### config.mk
export PLATFORM = asap7
export DESIGN_NAME = mem_access_unit_flat
export DESIGN_NICKNAME = d
export VERILOG_FILES = /design/src/rtl/mem_access_unit_pkg.sv /design/src/rtl/mem_access_unit_if.sv /design/src/rtl/mem_access_unit.sv /design/src/flat_wrapper.sv
export SDC_FILE = /design/constraint.sdc
export NUM_CORES = 1
export LEC_CHECK = 0
export BUFFER_PORTS_ARGS = -buffer_cell BUFx2_ASAP7_75t_R
export CORE_MARGIN = 1
export CORE_UTILIZATION = 49
export CORNER = BC
export DETAILED_ROUTE_END_ITERATION = 10
export PLACE_DENSITY_LB_ADDON = 0.08
export SLEW_MARGIN = 20
export SYNTH_ARGS = -nofsm -noshare
export SYNTH_HDL_FRONTEND = slang
export SYNTH_SLANG_ARGS = --single-unit
export TNS_END_PERCENT = 30
### constraint.sdc
# times in ps, capacitances in fF
create_clock -name clk -period 230 [get_ports clk]
set_input_delay 69 -clock clk [delete_from_list [all_inputs] [get_ports clk]]
set_output_delay 69 -clock clk [all_outputs]
set_load 5 [all_outputs]
### src/rtl/mem_access_unit_pkg.sv
// Shared constants for the memory-access stage: FSM encoding and alignment mask.
package mem_access_unit_pkg;
  localparam logic [1:0] ST_IDLE    = 2'd0;
  localparam logic [1:0] ST_WAIT    = 2'd1;
  localparam logic [1:0] ST_DONE    = 2'd2;
  localparam logic [1:0] ALIGN_MASK = 2'b11;
endpackage

### src/rtl/mem_access_unit_if.sv
// Data-bus req/ack channel between the memory stage (master) and the memory system (slave).
interface mem_access_unit_if;
  logic        dbus_req;
  logic        dbus_we;
  logic [31:0] dbus_addr;
  logic [31:0] dbus_wdata;
  logic        dbus_ack;
  logic        dbus_err;
  logic [31:0] dbus_rdata;

  modport master (
    output dbus_req, dbus_we, dbus_addr, dbus_wdata,
    input  dbus_ack, dbus_err, dbus_rdata
  );

  modport slave (
    input  dbus_req, dbus_we, dbus_addr, dbus_wdata,
    output dbus_ack, dbus_err, dbus_rdata
  );
endinterface

### src/rtl/mem_access_unit.sv
// Memory stage: issues load/store on the data bus, stalls earlier stages until completion,
// and registers the MEM/WB result; aligned accesses stay 3+ cycles, everything else 1.
module mem_access_unit
  import mem_access_unit_pkg::*;
#(
  parameter int TIMEOUT_CYCLES = 255,
  parameter int CNT_W          = 8
) (
  input  logic                     clk,
  input  logic                     rst_n,
  input  logic [4:0]               mrn,
  input  logic [31:0]              mb,
  input  logic [31:0]              malu,
  input  logic                     mwmem,
  input  logic                     mm2reg,
  input  logic                     mwreg,
  mem_access_unit_if.master        dbus,
  output logic                     mem_stall,
  output logic                     mem_fault,
  output logic [4:0]               wrn,
  output logic [31:0]              wdata,
  output logic                     wwreg
);

  logic [1:0]       state;
  logic [CNT_W-1:0] cnt;
  logic [31:0]      rdata_q;
  logic             fault_q;

  logic access;
  logic is_load;
  logic misaligned;
  logic timeout;

  // A simultaneous store+load request is treated as a store.
  assign access     = mwmem | mm2reg;
  assign is_load    = mm2reg & ~mwmem;
  assign misaligned = (malu[1:0] & ALIGN_MASK) != 2'b00;
  assign timeout    = (cnt == CNT_W'(TIMEOUT_CYCLES));

  assign mem_stall = (state == ST_WAIT) ||
                     ((state == ST_IDLE) && access && !misaligned);

  always_ff @(posedge clk or negedge rst_n) begin
    if (!rst_n) begin
      state           <= ST_IDLE;
      cnt             <= '0;
      rdata_q         <= '0;
      fault_q         <= 1'b0;
      dbus.dbus_req   <= 1'b0;
      dbus.dbus_we    <= 1'b0;
      dbus.dbus_addr  <= '0;
      dbus.dbus_wdata <= '0;
    end else begin
      case (state)
        ST_IDLE: begin
          if (access && !misaligned) begin
            dbus.dbus_req   <= 1'b1;
            dbus.dbus_we    <= mwmem;
            dbus.dbus_addr  <= {malu[31:2], 2'b00};
            dbus.dbus_wdata <= mb;
            cnt             <= '0;
            fault_q         <= 1'b0;
            state           <= ST_WAIT;
          end
        end
        ST_WAIT: begin
          // An ack arriving on the timeout cycle still completes the access.
          if (dbus.dbus_ack) begin
            dbus.dbus_req <= 1'b0;
            rdata_q       <= dbus.dbus_rdata;
            fault_q       <= dbus.dbus_err;
            state         <= ST_DONE;
          end else if (timeout) begin
            dbus.dbus_req <= 1'b0;
            fault_q       <= 1'b1;
            state         <= ST_DONE;
          end else if (cnt != '1) begin
            cnt <= cnt + 1'b1;
          end
        end
        ST_DONE: state <= ST_IDLE;
        default: state <= ST_IDLE;
      endcase
    end
  end

  // MEM/WB register; held while stalled. mem_fault is registered so it lines up with the result.
  always_ff @(posedge clk or negedge rst_n) begin
    if (!rst_n) begin
      wrn       <= '0;
      wdata     <= '0;
      wwreg     <= 1'b0;
      mem_fault <= 1'b0;
    end else begin
      mem_fault <= 1'b0;
      if (!mem_stall) begin
        wrn <= mrn;
        if (state == ST_DONE) begin
          wdata     <= is_load ? rdata_q : malu;
          wwreg     <= mwreg & ~fault_q & ~mwmem;
          mem_fault <= fault_q;
        end else begin
          // Unstalled outside DONE: either a plain op or a misaligned access.
          wdata     <= malu;
          wwreg     <= mwreg & ~access;
          mem_fault <= access;
        end
      end
    end
  end

endmodule
### src/flat_wrapper.sv
// flat-port wrapper written by rule: the top's interface ports become plain ports
module mem_access_unit_flat import mem_access_unit_pkg::*;
#(
  parameter int TIMEOUT_CYCLES = 255,
  parameter int CNT_W          = 8
)
  (clk, rst_n, mrn, mb, malu, mwmem, mm2reg, mwreg, mem_stall, mem_fault, wrn, wdata, wwreg, dbus_dbus_req, dbus_dbus_we, dbus_dbus_addr, dbus_dbus_wdata, dbus_dbus_ack, dbus_dbus_err, dbus_dbus_rdata);
  mem_access_unit_if dbus_i ();
  input  logic clk;
  input  logic rst_n;
  input  logic [4:0] mrn;
  input  logic [31:0] mb;
  input  logic [31:0] malu;
  input  logic mwmem;
  input  logic mm2reg;
  input  logic mwreg;
  output logic mem_stall;
  output logic mem_fault;
  output logic [4:0] wrn;
  output logic [31:0] wdata;
  output logic wwreg;
  output wire logic [$bits(dbus_i.dbus_req)-1:0] dbus_dbus_req;
  output wire logic [$bits(dbus_i.dbus_we)-1:0] dbus_dbus_we;
  output wire logic [$bits(dbus_i.dbus_addr)-1:0] dbus_dbus_addr;
  output wire logic [$bits(dbus_i.dbus_wdata)-1:0] dbus_dbus_wdata;
  input wire logic [$bits(dbus_i.dbus_ack)-1:0] dbus_dbus_ack;
  input wire logic [$bits(dbus_i.dbus_err)-1:0] dbus_dbus_err;
  input wire logic [$bits(dbus_i.dbus_rdata)-1:0] dbus_dbus_rdata;
  assign dbus_dbus_req = dbus_i.dbus_req;
  assign dbus_dbus_we = dbus_i.dbus_we;
  assign dbus_dbus_addr = dbus_i.dbus_addr;
  assign dbus_dbus_wdata = dbus_i.dbus_wdata;
  assign dbus_i.dbus_ack = dbus_dbus_ack;
  assign dbus_i.dbus_err = dbus_dbus_err;
  assign dbus_i.dbus_rdata = dbus_dbus_rdata;
  mem_access_unit #(.TIMEOUT_CYCLES(TIMEOUT_CYCLES), .CNT_W(CNT_W)) u_core (.clk(clk), .rst_n(rst_n), .mrn(mrn), .mb(mb), .malu(malu), .mwmem(mwmem), .mm2reg(mm2reg), .mwreg(mwreg), .dbus(dbus_i), .mem_stall(mem_stall), .mem_fault(mem_fault), .wrn(wrn), .wdata(wdata), .wwreg(wwreg));
endmodule
==> metrics.csv, run 1 <==
metric;value;unit
power.ir.vdd_worst;5.76;mV
timing.critical_path.slowest_cell_delay;43;ps
postRouteWirelength;2430;µm
clock.fmax;4180;MHz
routabilityCongestion;0.549;
remaining_drc_errors;0;
slew-limit-headroom;67.1;%
post_synth_cell_types;26;
finalClockSkew;4.37;ps
clk_latency;62;ps
final-max-slew-violation-count;0;
hpwl_dp;1750;µm
worstSetupStartpoint;u_core.state[0];
synth_seq_area_share;54.0;%
post-place-cells;1161;
fin_ws;-8.95;ps
postRouteAntennaNets;0;
final.period_utilization;104;%
leading_cell_type_in_the_layout_fill_and_taps_excluded;BUFx2;
ys_seq_elements;146;
number_of_stages_on_the_worst_setup_path;5;
critical_path.slowest_cell;DFFASRHQNx1;
post_synth_inst_count;720;
timing.hold.worst.class;in -> async;
critical_path_class;reg -> out;
final_std_cells_w_o_fill;1196;
r2r_setup_slk;10;ps
cts_tree;done;
postSynthAreaPerCell;0.142;µm²
routed_via_density;6.80;
critical_r2r_capture;u_core.wdata[26];
htreeDepth;4;
cts_inserted_buffers;17;
globalRouteOverflowTotal;0;
worstPathBufferInverterCount;3;
grt_start_max_net_pins;42;
cp.required;161;ps
cellLeakagePower;61.2;nW
endpoint_kind;output port;
mostFrequentLayoutCells;BUFx2 (209), INVx1 (151), DFFASRHQNx1 (146), TIEHIx1 (146), AO21x1 (104);
tightest_slew;105;ps
synthesis.yosys.warnings;1;
via_count;8133;
ioPinCount;214;
max_cap_violations;0;
finalHoldViolCount;0;
rr_worst_depth;7;
nets;1187;
failed_checks;negative setup slack;
synthesis.area;102;µm²
startpoint_type;flop;
cts.reportedPaths.clkPinSlew;12;ps
antenna-diode-count;0;
first_global_vias;7472;
timing.final.crit_period;239;ps
critPathArrivalTime;170;ps
unrepaired_setup_endpoints_after_global_routing;yes;
design.core.area;206;µm²
crit_family;flip-flops;
drt_iter0_markers;231;
run_status;complete, but fails checks;
placement.io_buffers;211;
cts_sinks;146;
area_growth;29.5;%
post_route_cells_drive_above_1_share;36.5;%
crit_fanout;2;
dieWidth;16.5;µm
die_h;16.5;µm
cts.root.buffer_cell;BUFx4;
detailedRoute.firstPassIterationCount;6;
cts.path.max_buffers;2;
r2r_start;u_core.state[1];
grt_util_all_layers;11.1;%
setup.worst_path.end;mem_stall;
crit_chain;INVx1 -> AO21x2 -> NAND2x2 -> INVx5 -> BUFx6f;
grt_pass1_wl;3780;µm
routed_wire_length_per_instance;2.03;µm
power.density_cell_area;24800;nW/µm²
dieArea;271;µm²
pre_cts_ws;-3.78;ps
finalSetupViolations;1;
floorplan.rows;53;
effective_utilization_at_floorplan;49.7;%
[flip-flops by register name, summed over array words and instances, names as in the netlist, 2 cells and up]
register and flops:
u_core.wrn 5, u_core.cnt 8, u_core.rdata_q 32, u_core.dbus.dbus_addr 30, u_core.dbus.dbus_wdata 32, u_core.wdata 32, u_core.state 2
[repair_timing]
action / CTS / global route
pin swaps: 1 / 0
setup buffers: 3 / 0
endpoints found under the setup margin: 1 / 1
gates resized for setup: 5 / 0
hold buffers: 0 / 0
gates cloned: 2 / 0
[where the power goes]
| part | internal, W | switching, W | leakage, nW |
|---|---|---|---|
| sequential | 0.00115 | 0.0000766 | 16.7 |
| combinational | 0.000466 | 0.000700 | 40.0 |
| clock | 0.000515 | 0.000393 | 4.50 |
[how the worst min path moves through the flow]
stage | end | depth (start not counted) | start
global route | u_core.dbus.dbus_wdata[3] | 1 | rst_n
CTS | u_core.dbus.dbus_wdata[3] | 1 | rst_n
global placement | u_core.wwreg | 1 | u_core.wwreg
floorplan | u_core.wwreg | 1 | u_core.wwreg
finish | u_core.dbus.dbus_wdata[3] | 1 | rst_n
detailed placement | u_core.wwreg | 1 | u_core.wwreg
[cell type report]
| type | instances | area (µm²) |
|---|---|---|
| multi-input cells | 359 | 35.8 |
| tie cells | 148 | 6.47 |
| well taps | 106 | 3.09 |
| repair buffers | 255 | 20.2 |
| clock inverters | 10 | 1.11 |
| fillers | 1180 | 73.6 |
| inverters | 152 | 6.71 |
| clock buffers | 20 | 4.01 |
| flip-flops and latches | 146 | 55.3 |
[per-layer routing]
layer	share of wire (%)	wire [µm]	up-vias	track usage, %
M6	0	0	0	0
M2	36	868	4365	26.5
M4	13	321	146	3.38
M7	0	0	-	0
M3	45	1090	644	20.7
M5	6.3	152	2	4.42
M1	-	-	2976	-
[cell usage after synthesis]
cell / instances / share of area [%]
DFFASRHQNx1: 146 / 54
INVx1: 152 / 6.5
OR3x1: 6 / 0.51
NOR2x1: 4 / 0.34
OR4x1: 4 / 0.40
TIELOx1: 1 / 0.043
OA211x2: 5 / 0.57
AOI21x1: 1 / 0.11
OR5x1: 1 / 0.11
AO32x1: 4 / 0.46
AND5x1: 33 / 3.8
OAI21x1: 2 / 0.23
AND3x1: 45 / 3.8
BUFx2: 53 / 3.8
AO221x1: 39 / 5.6
TIEHIx1: 1 / 0.043
OA22x2: 1 / 0.14
AND2x2: 65 / 5.6
BUFx6f: 1 / 0.14
NAND2x1: 3 / 0.26
BUFx3: 7 / 0.60
AND4x1: 2 / 0.20
OR2x2: 3 / 0.26
OA21x2: 35 / 3.5
AO221x2: 1 / 0.16
AO21x1: 105 / 9.0
[cell families (layout without fill, tap and decap cells)]
logic type	Yosys count	in the layout	synth area share, %
flops	146	146	54.0
other cells	2	148	0.0854
simple gates	166	166	15.2
buf+inv	213	437	11.0
compound gates	193	193	19.7
[per-stage QoR]
step / utilization, % / setup TNS (ps) / instance area [µm²] / total power [W] / hold slack, ps
CTS: 64.3 / -10.8 / 133 / 0.00331 / 12.9
detailed placement: 61.6 / -8.18 / 127 / 0.00240 / 38.2
finish: 64.3 / -8.95 / 133 / 0.00330 / 8.79
floorplan: - / 0 / 109 / 0.00208 / 36.9
global placement: 61.6 / -2.41 / 127 / 0.00239 / 38.0
global route: 64.3 / -16.8 / 133 / 0.00340 / 8.05
No activity file was read; power rests on OpenSTA's default activity.
==> run 2, diff against run 1 <==
- CORE_UTILIZATION: 49 -> 58
- MAX_ROUTING_LAYER: not set -> M5
- SETUP_SLACK_MARGIN: not set -> 5.0
- clock period: 230 -> 290 ps (I/O delays scaled with it)
==> metrics.csv, run 2 (synthesized netlist as in run 1, its figures left out) <==
metric;value;unit;change
mostFrequentLayoutCells;BUFx2 (212), INVx1 (150), DFFASRHQNx1 (146), TIEHIx1 (146), AO21x1 (105);;
fin_ws;12.7;ps;+21.6 ps
cts.root.buffer_cell;BUFx4;;
worst_path_most_repeated_cell;INVx2;;
crit_fanout;14;;+12
timing.hold.ws;28.2;ps;+19.4 ps
power.density_cell_area;20300;nW/µm²;-18%
final.period_utilization;95.6;%;
tightest_slew;118;ps;+12.7 ps
cts_sinks;146;;unchanged
leading_cell_type_in_the_layout_fill_and_taps_excluded;BUFx2;;
routabilityCongestion;0.593;;+8.0%
final.fill_count;928;;-21%
routed_via_density;6.81;;+0.20%
ioPinCount;214;;unchanged
pre_cts_ws;18.6;ps;+22.4 ps
postRouteWirelength;2300;µm;-5.3%
final-max-slew-violation-count;0;;unchanged
htreeDepth;4;;unchanged
timing.final.crit_period;277;ps;
detailedRoute.firstPassIterationCount;4;;-2
grt_util_all_layers;15.8;%;+4.8 points
timing.critical_path.slowest_cell_delay;45;ps;+2 ps
critical_path_class;reg -> out;;
finalHoldViolCount;0;;unchanged
effective_utilization_at_floorplan;59.8;%;+10 points
hpwl_dp;1650;µm;-5.7%
startpoint_type;flop;;
floorplan.rows;48;;-9.4%
antenna-diode-count;0;;unchanged
drt_iter0_markers;281;;+22%
via_count;7931;;-2.5%
wl_m4;298;µm;-7.2%
crit_chain;INVx2 -> AO21x1 -> NAND2x1 -> INVx2 -> BUFx2;;
critical_r2r_capture;u_core.cnt[5];;
biggestRegsByFlops;u_core.dbus.dbus_wdata x32, u_core.rdata_q x32, u_core.wdata x32;;
dieArea;234;µm²;-14%
dieWidth;15.3;µm;-7.1%
design.core.area;171;µm²;-17%
run_status;complete, no violations;;
clk_latency;61;ps;-2 ps
worstPathBufferInverterCount;3;;unchanged
cts.path.max_buffers;2;;unchanged
cellLeakagePower;58.5;nW;-4.4%
route.m3.wl;1110;µm;+1.9%
r2r_start;u_core.state[1];;
clock.fmax;3610;MHz;
crit_family;buffers and inverters;;
rr_worst_depth;4;;-3
final.setup.tns;0;ps;+8.95 ps
post-cts-setup-buffer-count;0;;-3
cts_inserted_buffers;17;;unchanged
globalRouteOverflowTotal;0;;unchanged
remaining_drc_errors;0;;unchanged
first_global_vias;7347;;-1.7%
power.ir.vdd_worst;5.79;mV;+0.52%
slew-limit-headroom;63.1;%;-4.0 points
cp.required;203;ps;+42 ps
critical_path.slowest_cell;DFFASRHQNx1;;
r2r_setup_slk;73;ps;+62 ps
die_h;15.3;µm;-7.1%
placement.io_buffers;211;;unchanged
area_growth;27.0;%;
post_route_cells_drive_above_1_share;35.1;%;-1.4 points
route.layer.m2.wl;750;µm;-14%
routed_wire_length_per_instance;1.98;µm;-2.7%
postRouteAntennaNets;0;;unchanged
ctsHoldBuffers;0;;unchanged
grt_start_max_net_pins;53;;+26%
finalSetupViolations;0;;-1
cts-resized-gates;1;;-4
timing.hold.worst.class;in -> async;;
cts_tree;done;;
nets;1167;;-1.7%
unrepaired_setup_endpoints_after_global_routing;no;;
critPathArrivalTime;190;ps;+20 ps
endpoint_kind;output port;;
cts.reportedPaths.clkPinSlew;12;ps;about the same
max_cap_violations;0;;unchanged
finalClockSkew;3.27;ps;-1.10 ps
grt_pass1_wl;3620;µm;-4.2%
==> run 2: changes by cell type in the layout (fill, tap and decap cells not counted), sizes merged <==
cell,change
INV,-7
BUF,-14
CKINVDC,-1
==> run 2: worst max-delay path by stage <==
stage | endpoint | startpoint | cells after the start
final | mem_stall | u_core.state[0] | 5
after global routing | mem_stall | u_core.state[0] | 5
after CTS | mem_stall | u_core.state[0] | 5
after detailed placement | mem_stall | mwmem | 6
after global placement | mem_stall | mwmem | 6
after floorplan | mem_stall | mm2reg | 6
==> run 2: per-stage QoR <==
stage                     power (W)  instance area, µm²  cells  utilization (%)
after floorplan             0.00164                 109    866                -
after global placement      0.00188                 125   1136             72.9
after detailed placement    0.00189                 125   1136             72.9
after CTS                   0.00264                 130   1164             75.9
after global routing        0.00271                 130   1164             75.9
final                       0.00264                 130   1164             75.9
==> run 2: metal layers <==
metal	up-vias	part of all wire (%)	global-route usage, %
M4	142	13	3.90
M7	-	0	-
M1	2934	-	-
M3	646	48	24.2
M6	0	0	-
M5	0	6.2	4.75
M2	4209	33	27.1
==> run 2: cell type report <==
class | count | area [µm²] | share of cell area [%]
Multi-Input combinational cell | 359 | 35.8 | 27.5
Tap cell | 96 | 2.80 | 2.15
Sequential cell | 146 | 55.3 | 42.5
Tie cell | 148 | 6.47 | 4.97
Clock buffer | 26 | 5.03 | 3.87
Inverter | 152 | 6.68 | 5.13
Timing Repair Buffer | 235 | 17.9 | 13.8
Clock inverter | 2 | 0.160 | 0.123
==> run 2: worst register-to-register path, stage by stage, from the launching register on <==
cell and delay, ps:
DFFASRHQNx1 50, BUFx6f 30, AND2x2 68, AO221x1 41, AO32x1 22
==> run 2: where the power goes <==
| part | switching [W] | internal [W] | leakage, nW |
|---|---|---|---|
| Clock | 0.000279 | 0.000483 | 4.85 |
| Combinational | 0.000547 | 0.000356 | 36.9 |
| Sequential | 0.0000633 | 0.000910 | 16.7 |
| Total | 0.000889 | 0.00175 | 58.5 |
==> run 3, diff against run 2 <==
- BUFFER_PORTS_ARGS: -buffer_cell BUFx2_ASAP7_75t_R -> -buffer_cell BUFx3_ASAP7_75t_R
- SKIP_LAST_GASP: not set -> 1
==> metrics.csv, run 3 (synthesized netlist as in run 1, its figures left out) <==
metric;value;unit;change
cts-resized-gates;0;;-1
leading_cell_type_in_the_layout_fill_and_taps_excluded;BUFx3;;
critPathArrivalTime;190;ps;about the same
die_h;15.3;µm;unchanged
post_route_cells_drive_above_1_share;35.1;%;about the same
post-cts-setup-buffer-count;0;;unchanged
clk_latency;62;ps;about the same
finalClockSkew;3.55;ps;+0.278 ps
postRouteAntennaNets;0;;unchanged
cts_sinks;146;;unchanged
final-max-slew-violation-count;0;;unchanged
run_status;complete, no violations;;
timing.final.crit_period;277;ps;-0.370 ps
tightest_slew;114;ps;-3.96 ps
power.density_cell_area;20300;nW/µm²;about the same
cts_inserted_buffers;17;;unchanged
dieArea;234;µm²;unchanged
ioPinCount;214;;unchanged
timing.hold.ws;30.9;ps;+2.69 ps
design.core.area;171;µm²;unchanged
nets;1165;;-0.17%
routed_via_density;6.90;;+1.2%
remaining_drc_errors;0;;unchanged
power.ir.vdd_worst;5.94;mV;+2.7%
cts.path.max_buffers;2;;unchanged
dieWidth;15.3;µm;unchanged
drt_iter0_markers;286;;+1.8%
postRouteWirelength;2330;µm;+1.3%
power.switching_fraction;34.4;%;+0.75 points
endpoint_kind;output port;;
crit_fanout;53;;+39
seq_power_share;36.1;%;-0.8 points
biggestRegsByFlops;u_core.dbus.dbus_wdata x32, u_core.rdata_q x32, u_core.wdata x32;;
cellLeakagePower;62.9;nW;+7.5%
routabilityCongestion;0.599;;+1.0%
critical_path_class;reg -> out;;
first_global_vias;7498;;+2.1%
share_comb_of_total_power;35.8;%;+1.6 points
clock.fmax;3610;MHz;+0.13%
cts.root.buffer_cell;BUFx4;;
max_cap_violations;0;;unchanged
unrepaired_setup_endpoints_after_global_routing;no;;
ctsHoldBuffers;0;;unchanged
effective_utilization_at_floorplan;59.8;%;unchanged
cp.required;203;ps;about the same
power_frac_clock;28.1;%;-0.8 points
rr_worst_depth;4;;unchanged
slew-limit-headroom;64.4;%;+1.2 points
finalHoldViolCount;0;;unchanged
floorplan.rows;48;;unchanged
placement.io_buffers;211;;unchanged
htreeDepth;4;;unchanged
final.fill_count;919;;-0.97%
mostFrequentLayoutCells;BUFx3 (225), INVx1 (151), DFFASRHQNx1 (146), TIEHIx1 (146), AO21x1 (105);;
via_count;8042;;+1.4%
cts.reportedPaths.clkPinSlew;12;ps;about the same
intPower;0.00177;W;+1.2%
globalRouteOverflowTotal;0;;unchanged
grt_start_max_net_pins;54;;+1.9%
final.period_utilization;95.5;%;-0.13 points
startpoint_type;flop;;
final.setup.tns;0;ps;unchanged
finalSetupViolations;0;;unchanged
grt_util_all_layers;16.0;%;+0.17 points
routed_wire_length_per_instance;2.00;µm;+1.2%
total_power;0.00270;W;+2.3%
switching_power;0.000929;W;+4.6%
area_growth;30.0;%;
cts_tree;done;;
antenna-diode-count;0;;unchanged
grt_pass1_wl;3670;µm;+1.3%
detailedRoute.firstPassIterationCount;5;;+1
hpwl_dp;1660;µm;+0.51%
timing.hold.worst.class;in -> async;;
==> run 3: cell types whose count changed in the layout (fill, tap and decap cells not counted), sizes merged <==
cell / previous run / this run
BUF: 261 / 255
INV: 154 / 162
==> run 3: worst max-delay path, cell delays in order (launching register included) <==
cell and delay [ps]:
DFFASRHQNx1 45, BUFx6f 30, NAND2x1 23, INVx2 7
BUFx3 17
==> run 3: per-stage QoR <==
step | util, % | instances | setup WS (ps) | cell area [µm²]
after floorplan | - | 866 | 6.41 | 109
after global placement | 74.6 | 1134 | 23.9 | 128
after detailed placement | 74.6 | 1134 | 23.6 | 128
after CTS | 77.7 | 1166 | 13.2 | 133
after global routing | 77.7 | 1166 | 5.83 | 133
final | 77.7 | 1166 | 13.1 | 133
==> run 3: final timing paths <==
check / start / to / slack, ps
min in group clk: mrn[1] / u_core.wrn[1] / 38
worst min register to register: u_core.wwreg / u_core.wwreg / 40
worst max-delay path: u_core.state[1] / mem_stall / 13
worst max register to register: u_core.state[1] / u_core.cnt[5] / 79
max in group asynchronous: rst_n / u_core.wdata[5] / 178
worst min-delay path: rst_n / u_core.wdata[28] / 31
==> run 3: routing by layer <==
| layer | share of wire [%] | wire length [µm] | global-route usage [%] |
|---|---|---|---|
| M3 | 48 | 1120 | 23.9 |
| M5 | 6.4 | 150 | 5.21 |
| M7 | 0 | 0 | - |
| M2 | 32 | 753 | 28.0 |
| M4 | 13 | 308 | 3.68 |
| M6 | 0 | 0 | - |
==> run 3: cell type report <==
| type | instances | area [µm²] | share of cell area, % |
|---|---|---|---|
| flip-flops and latches | 146 | 55.3 | 41.6 |
| clock buffers | 22 | 4.42 | 3.32 |
| well taps | 96 | 2.80 | 2.10 |
| multi-input cells | 359 | 35.8 | 26.8 |
| repair buffers | 233 | 20.8 | 15.7 |
| inverters | 152 | 6.66 | 5.00 |
| tie cells | 148 | 6.47 | 4.86 |
| clock inverters | 10 | 0.860 | 0.646 |
==> run 3: power groups by stage <==
| stage | sequential (W) | combinational (W) | clock [W] |
|---|---|---|---|
| after floorplan | 0.000979 | 0.000666 | 0 |
| after global placement | 0.000983 | 0.000960 | 0 |
| after detailed placement | 0.000987 | 0.000965 | 0 |
| after CTS | 0.000974 | 0.000969 | 0.000761 |
| after global routing | 0.000981 | 0.00100 | 0.000786 |
| final | 0.000973 | 0.000967 | 0.000758 |
